File: src/rtl/mem_arb_pkg.sv
// Shared types and helpers for the unified memory-port arbiter.
package mem_arb_pkg;

  // Arbiter sequencer states; the encoding is also exported on the debug port.
  typedef enum logic [2:0] {
    ST_IDLE    = 3'd0,
    ST_GNT_IF  = 3'd1,
    ST_GNT_MA  = 3'd2,
    ST_RESP_IF = 3'd3,
    ST_RESP_MA = 3'd4
  } arb_state_e;

  // Width of the anti-starvation streak counter (MAX_STREAK is at most 15).
  localparam int STREAK_W = 4;

  // MA wins a cycle in IDLE unless IF is waiting and MA has used up its streak.
  function automatic logic ma_wins(input logic                if_req,
                                   input logic [STREAK_W-1:0] streak,
                                   input logic [STREAK_W-1:0] max_streak);
    return !if_req || (streak < max_streak);
  endfunction

endpackage

File: src/rtl/mem_arb.sv
// Unified memory-port arbiter: shares one single-ported memory between the
// instruction fetch (IF) and load/store (MA) stages, one access at a time.
//
// Handshake: every request (iw_if_req, iw_ma_req, ow_mem_req) is a level that
// the initiator holds, with its address/data stable, until the matching
// one-cycle completion pulse (ow_if_ack, ow_ma_ack, iw_mem_ack). Response data
// is valid in the ack cycle. A requester may drop or change its request in its
// own ack cycle; the arbiter only samples requests in IDLE.
module mem_arb
  import mem_arb_pkg::*;
#(
  parameter int ADDR_W     = 24,
  parameter int DATA_W     = 24,
  parameter int MAX_STREAK = 4,
  parameter int TIMEOUT    = 255
) (
  input  logic              iw_clk,
  input  logic              iw_rst_n,
  input  logic              iw_if_req,
  input  logic [ADDR_W-1:0] iw_if_addr,
  output logic              ow_if_ack,
  output logic [DATA_W-1:0] ow_if_data,
  input  logic              iw_ma_req,
  input  logic              iw_ma_we,
  input  logic [ADDR_W-1:0] iw_ma_addr,
  input  logic [DATA_W-1:0] iw_ma_wdata,
  output logic              ow_ma_ack,
  output logic [DATA_W-1:0] ow_ma_rdata,
  output logic              ow_mem_req,
  output logic              ow_mem_we,
  output logic [ADDR_W-1:0] ow_mem_addr,
  output logic [DATA_W-1:0] ow_mem_wdata,
  input  logic              iw_mem_ack,
  input  logic [DATA_W-1:0] iw_mem_rdata,
  output logic              ow_if_stall,
  output logic              ow_ma_stall,
  output logic              ow_err,
  output logic [2:0]        ow_dbg_state
);

  localparam logic [STREAK_W-1:0] STREAK_MAX = STREAK_W'(MAX_STREAK);
  localparam int                  WD_W       = (TIMEOUT < 2) ? 1 : $clog2(TIMEOUT + 1);
  localparam bit                  WD_EN      = (TIMEOUT != 0);
  // Last grant cycle index allowed before the access is aborted.
  localparam logic [WD_W-1:0]     WD_LAST    = (TIMEOUT == 0) ? '0 : WD_W'(TIMEOUT - 1);

  arb_state_e          state;
  logic [STREAK_W-1:0] streak;
  logic [WD_W-1:0]     wdog;

  // Stalls follow the requests combinationally so the pipeline sees them at once.
  assign ow_if_stall  = iw_if_req && !ow_if_ack;
  assign ow_ma_stall  = iw_ma_req && !ow_ma_ack;
  assign ow_dbg_state = state;

  // Arbitration, memory sequencing, streak and watchdog counters.
  always_ff @(posedge iw_clk or negedge iw_rst_n) begin
    if (!iw_rst_n) begin
      state        <= ST_IDLE;
      streak       <= '0;
      wdog         <= '0;
      ow_if_ack    <= 1'b0;
      ow_if_data   <= '0;
      ow_ma_ack    <= 1'b0;
      ow_ma_rdata  <= '0;
      ow_mem_req   <= 1'b0;
      ow_mem_we    <= 1'b0;
      ow_mem_addr  <= '0;
      ow_mem_wdata <= '0;
      ow_err       <= 1'b0;
    end else begin
      ow_if_ack <= 1'b0;
      ow_ma_ack <= 1'b0;
      ow_err    <= 1'b0;
      case (state)
        ST_IDLE: begin
          if (!iw_if_req) streak <= '0;
          if (iw_ma_req && ma_wins(iw_if_req, streak, STREAK_MAX)) begin
            state        <= ST_GNT_MA;
            ow_mem_req   <= 1'b1;
            ow_mem_we    <= iw_ma_we;
            ow_mem_addr  <= iw_ma_addr;
            ow_mem_wdata <= iw_ma_wdata;
            wdog         <= '0;
            // Only reachable with streak below the limit, so this saturates.
            if (iw_if_req) streak <= streak + 1'b1;
          end else if (iw_if_req) begin
            state        <= ST_GNT_IF;
            ow_mem_req   <= 1'b1;
            ow_mem_we    <= 1'b0;
            ow_mem_addr  <= iw_if_addr;
            ow_mem_wdata <= '0;
            wdog         <= '0;
            streak       <= '0;
          end
        end
        ST_GNT_IF, ST_GNT_MA: begin
          if (iw_mem_ack) begin
            // A memory ack on the last watchdog cycle still completes normally.
            ow_mem_req <= 1'b0;
            if (state == ST_GNT_IF) begin
              ow_if_data <= iw_mem_rdata;
              ow_if_ack  <= 1'b1;
              state      <= ST_RESP_IF;
            end else begin
              if (!ow_mem_we) ow_ma_rdata <= iw_mem_rdata;
              ow_ma_ack <= 1'b1;
              state     <= ST_RESP_MA;
            end
          end else if (WD_EN && (wdog == WD_LAST)) begin
            ow_mem_req <= 1'b0;
            ow_err     <= 1'b1;
            if (state == ST_GNT_IF) begin
              ow_if_data <= '0;
              ow_if_ack  <= 1'b1;
              state      <= ST_RESP_IF;
            end else begin
              ow_ma_rdata <= '0;
              ow_ma_ack   <= 1'b1;
              state       <= ST_RESP_MA;
            end
          end else if (WD_EN) begin
            wdog <= wdog + 1'b1;
          end
        end
        ST_RESP_IF, ST_RESP_MA: begin
          state <= ST_IDLE;
        end
        default: begin
          state <= ST_IDLE;
        end
      endcase
    end
  end

endmodule

File: config.mk
export PLATFORM = ihp-sg13g2
export DESIGN_NAME = mem_arb
export DESIGN_NICKNAME = d
export VERILOG_FILES = /design/src/rtl/mem_arb_pkg.sv /design/src/rtl/mem_arb.sv
export SDC_FILE = /design/constraint.sdc
export NUM_CORES = 1
export LEC_CHECK = 0
export BUFFER_PORTS_ARGS = -buffer_cell sg13g2_buf_2
export CAP_MARGIN = 20
export CORE_ASPECT_RATIO = 1.2
export CORE_MARGIN = 20
export CORE_UTILIZATION = 50
export DETAILED_ROUTE_END_ITERATION = 7
export GPL_ROUTABILITY_DRIVEN = 0
export PLACE_DENSITY = 0.79
export SLEW_MARGIN = 40
export SYNTH_ARGS = -nofsm -noshare
export SYNTH_HDL_FRONTEND = slang
export SYNTH_SLANG_ARGS = --single-unit
File: constraint.sdc
create_clock -name iw_clk -period 1.6 [get_ports iw_clk]
set_input_delay 0.24 -clock iw_clk [delete_from_list [all_inputs] [get_ports iw_clk]]
set_output_delay 0.24 -clock iw_clk [all_outputs]
set_load 0.02 [all_outputs]
-- Word level (Yosys, flattened, before mapping)
Cells that the tools add are included.
- flip-flop bits (word level): 116
- bits of input ports: 102
- logic and storage cells: 86
- add/sub/neg operators: 2
- magnitude comparators: 1
- eq/ne operators: 8
- multiplexer cells: 44
- bitwise gates (word level): 1
- reduce and logical (&&, ||, !) cells: 18
- operator list (kind ; count):
    two-way mux 24 bit ; 13
    two-way mux 8 bit ; 4
    two-way mux 1 bit ; 17
    case mux 8 bit (2 select lines) ; 1
    two-way mux 3 bit ; 5
    adder 8 x 1 -> 8 bit (second input constant) ; 1
    equality test 8 bit (second input constant) ; 1
    two-way mux 4 bit ; 2
    AND reduction 4 bit ; 2
    inequality test 2 bit (second input constant) ; 3
    inequality test 3 bit (second input constant) ; 2
    case mux 3 bit (2 select lines) ; 1
    AND reduction 3 bit ; 2
    nonzero test 2 bit ; 3
    adder 4 x 1 -> 4 bit (second input constant) ; 1
    less-than comparator 4 x 3 -> 1 bit (second input constant) ; 1
    AND reduction 2 bit ; 2
    equality test 3 x 1 -> 1 bit (second input constant) ; 1
    equality test 3 x 2 -> 1 bit (second input constant) ; 1
    logical AND 1 bit ; 3
    zero test 1 bit ; 3
    zero test 3 bit ; 1
    case mux 1 bit (2 select lines) ; 1
    OR reduction 2 bit ; 1
    2 further kinds ; 2

-- Depth between registers and ports, before layout
- word-level depth: 5
- depth in mapped cells: 8
- gate-level depth less buffers: 5

-- Worst setup path before layout
No wires, ideal clock.
- path type: register -> register
- start point: reg wdog[2]
- end point: reg ow_ma_rdata[13]
- setup time: 0.127 ns
- arrival: 1.054 ns
- data required time: 1.473 ns
- slack: 0.419 ns
- cell stages (with the launch flop): 9
- path buffers: 4
- period minus slack after synthesis: 1.181 ns
- cell sequence: dfrbpq_1 -> buf_8 -> nand4_1 -> nor4_2 -> o21ai_1 -> buf_4 -> buf_16 -> buf_16 -> o21ai_1
- word-level cells in the longest chain between the ends: 3
- ends and longest elaborated chain (element ; line ; source):
    start, declared ; mem_arb.sv:49 ; logic [WD_W-1:0] wdog;
    start signal, assigned ; mem_arb.sv:123 ; wdog <= wdog + 1'b1;
    equality test 8 bit ; mem_arb.sv:110 ; end else if (WD_EN && (wdog == WD_LAST)) begin
    nonzero test 2 bit (no source line) ; - ;
    AND reduction 4 bit (no source line) ; - ;
    end signal, assigned ; mem_arb.sv:106 ; if (!ow_mem_we) ow_ma_rdata <= iw_mem_rdata;
    end, declared ; mem_arb.sv:28 ; output logic [DATA_W-1:0] ow_ma_rdata,
No other way between the ends.
A chain may end at the register's enable or synchronous reset.

-- Worst setup path in the final report
- start point: reg state[1] (netlist: ow_dbg_state[1])
- end point: reg ow_mem_addr[23]
- word-level cells in the longest chain between the ends: 2
- ends and longest elaborated chain (element ; line ; source):
    start, declared ; mem_arb.sv:47 ; arb_state_e state;
    start signal, assigned ; mem_arb.sv:59 ; state <= ST_IDLE;
    start signal, assigned ; mem_arb.sv:79 ; state <= ST_GNT_MA;
    start signal, assigned ; mem_arb.sv:88 ; state <= ST_GNT_IF;
    zero test 3 bit ; mem_arb.sv:75 ; case (state)
    AND reduction 2 bit (no source line) ; - ;
    end signal, assigned ; mem_arb.sv:82 ; ow_mem_addr <= iw_ma_addr;
    end signal, assigned ; mem_arb.sv:91 ; ow_mem_addr <= iw_if_addr;
    end, declared ; mem_arb.sv:31 ; output logic [ADDR_W-1:0] ow_mem_addr,
No other way between the ends.

==> metrics.md <==
| Metric | Value |
|---|---|
| Detailed-route vias per instance | `5.66` |
| Gr busiest metal | `Metal2` |
| # nets final | `approximately 940` |
| Synth area leaders | `dfrbpq_1 60%, o21ai_1 6.2%, a21oi_1 5.2%` |
| Synthesis-to-layout area growth | `38.6%` |
| DRC errors left | `0` |
| Metal4 GRT Util | `0%` |
| Mapped Nets | `between 600 and 700` |
| HP Class | `in2reg` |
| P per Cell Area | `around 1000 nW/um^2` |
| Post-layout util | `72.5%` |
| Ys Warns | `1` |
| First-pass GRT wire length | `approximately 34000 microns` |
| Slew margin rel. | `approximately 80%` |
| Largest fanout on the critical path | `8` |
| Post-Syn Area | `roughly 9400 sq um` |
| Initial antenna violation count | `0` |
| Hold Fails Final Rpt | `0` |
| CTS resizes | `0` |
| Layout cell share with drive strength beyond 1 | `between 30% and 40%` |
| Fmax | `slightly above 700 MHz` |
| Port-buffer cells | `a little over 200` |
| CP required | `~1.8 ns` |
| Critical Path AT | `1.61 ns` |
| Metal3 usage | `between 10% and 20%` |
| First-pass DRT Iterations | `4` |
| Max-fanout violation count | `1` |
| Slowest CP cell | `nor2b_1` |
| Clock skew | `about 0.0065 ns` |
| #FFs+latches synth | `115` |
| CP Class | `reg2reg` |
| IO Pins | `between 200 and 250` |
| Vias in the first global route | `5028` |
| Clock Latency Late Sink | `~0.36 ns` |
| TritonCTS clock tree | `done` |
| RSZ-0062 raised after global routing | `false` |
| Grt Metal2 use | `approximately 22%` |
| Routed length on Metal4 | `360 microns` |
| ANT cells | `0` |
| Worst-path clk slew | `0.02 ns` |
| Outcome | `finished with violations` |
| Worst slew pin tran | `0.441 ns` |
| DRT iter0 DRCs | `roughly 210` |
| Worst hold stages | `3` |
| Die Y | `190 microns` |
| Worst setup SP type | `register` |
| FP Rows | `38` |
| Final number of max-transition violations | `0` |
| Max incr delay on CP | `around 0.4 ns` |
| Top cell type's share of synthesized area | `around 60%` |
| Final HPWL DP | `around 18000 microns` |
| Cts hold-fix bufs | `0` |
| Part of the cycle the worst path needs | `between 80% and 90%` |
| Largest net degree at the start of global routing | `17` |
| Worst Reg-to-Reg Cells | `6` |
| Crit end category | `register` |
| Clock Path Buffers | `3` |
| Mean post-synth cell area | `between 15 and 20 sq um` |
| N_taps | `0` |
| Initial Util | `52.3%` |
| Sequential area share after synthesis | `between 60% and 70%` |
| Antenna viol nets, final | `0` |
| Setup Buffers After CTS | `0` |
| Post-synth top area cell | `dfrbpq_1` |
| Core box area | `between 15000 and 20000 sq um` |
| Maximum vdd drop | `between 20 and 30 mV` |
| Placed cells | `785` |
| Crit path cell chain | `nor3_2, nor2b_1, buf_2, buf_1, nor2_1, a21oi_1` |
| Finished Layout Cells | `roughly 850` |
| Syn Inst Count | `between 500 and 600` |
| Total GRT Usage | `9.55%` |
| Total CTS buffers | `between 40 and 50` |
| Root buf cell | `buf_8` |
| Metal3 WL | `~11000 microns` |
| Post-route setup TNS | `0 ns` |
| Final wirelength | `22900 microns` |
| Vias | `roughly 4800` |
| Most frequent cells in the layout | `222 x buf_2, 115 x dfrbpq_1, 71 x inv_1` |
| Clk sink count | `115` |
| Wire per inst | `roughly 27 microns` |
| Metal2 wire length | `11200 microns` |
| Final setup viols | `0` |
| Total gr overflow | `0` |
| CTS HTree Levels | `5` |
| Die Area | `between 30000 and 40000 sq um` |
| Failing checks | `fanout limit` |
| Max_cap viols | `0` |
| Leak | `between 0.4 and 0.5 uW` |
| Yosys cell types | `27` |
| Commonest non-fill, non-tap cell in the layout | `buf_2` |
| Tmin final | `between 1 and 1.5 ns` |
| Die span in x | `165 microns` |
[per-layer routing]
| layer | vias up | part of all wire [%] |
|---|---|---|
| Metal3 | 83 | 50 |
| Metal2 | 2218 | 49 |
| Metal5 | - | 0 |
| Metal4 | 0 | 1.6 |
| Metal1 | 2493 | - |
[cell usage after synthesis (all sizes together)]
cell type and number:
nand2b 3, and2 3, or3 1, nand4 4
nor4 4, nand3b 1, xor2 1, mux2 3
nor2 36, dfrbpq 115, nor2b 33, a22oi 24
a21o 2, nand2 58, nor3 7, inv 58
buf 41, o21ai 64, nand3 27, a21oi 55
[layout make-up]
| type | count | area, sq um |
|---|---|---|
| Inverter | 58 | 316 |
| Multi-Input combinational cell | 326 | 2920 |
| Clock inverter | 13 | 70.8 |
| Timing Repair Buffer | 286 | 2550 |
| Sequential cell | 115 | 5630 |
| Clock buffer | 49 | 1500 |
| Fill cell | 737 | 4930 |
[power breakdown]
part | switching, uW | internal [uW] | total, uW
registers | 429 | 5540 | 5960
logic | 2080 | 1330 | 3410
clock network | 1170 | 2980 | 4150
total | 3670 | 9850 | 13500
[kinds of logic after synthesis]
kind of cell           count (synthesis)  synth area share (%)
AO/OA/AOI/OAI                        145                  14.6
flip-flops                           115                  60.1
AND/OR/NAND/NOR                      177                  15.8
multiplexers                           3                 0.580
buffers and inverters                 99                  8.76
XOR/XNOR                               1                 0.155
[state kept, by name, indices dropped and copies added, names as in the netlist, 3 cells and up]
signal,cells
wdog,8
ow_mem_wdata,24
ow_dbg_state,3
ow_ma_rdata,24
ow_if_data,24
streak,3
ow_mem_addr,24
[through the flow]
stage	hold WS, ns	power [uW]	cell area, sq um	worst slack [ns]
3_5_place_dp	0.278	9380	11400	0.198
3_3_place_gp	0.272	9240	11400	0.305
2_1_floorplan	0.278	7900	9380	0.419
6_report	0.0452	13500	13000	0.221
4_1_cts	0.0282	13600	13000	0.208
5_1_grt	0.0296	14100	13000	0.103
[worst max-delay path, delay by kind of cell, from the launching register on]
family	cells	cell delay, ns
buf+inv	2	0.38
flops	1	0.22
simple gates	3	0.58
compound gates	1	0.08
[path summary, 6_finish.rpt]
check,from,end,slack [ns]
max in group asynchronous,iw_rst_n,ow_mem_addr[8],0.86
setup / recovery,ow_dbg_state[1],ow_mem_addr[23],0.22
min in group asynchronous,iw_rst_n,ow_ma_rdata[4],0.23
setup reg to reg,ow_dbg_state[1],ow_mem_addr[23],0.22
hold reg to reg,ow_ma_rdata[10],ow_ma_rdata[10],0.28
hold / removal,iw_ma_wdata[2],ow_mem_wdata[2],0.05
Power figures use the tool's default switching activity.
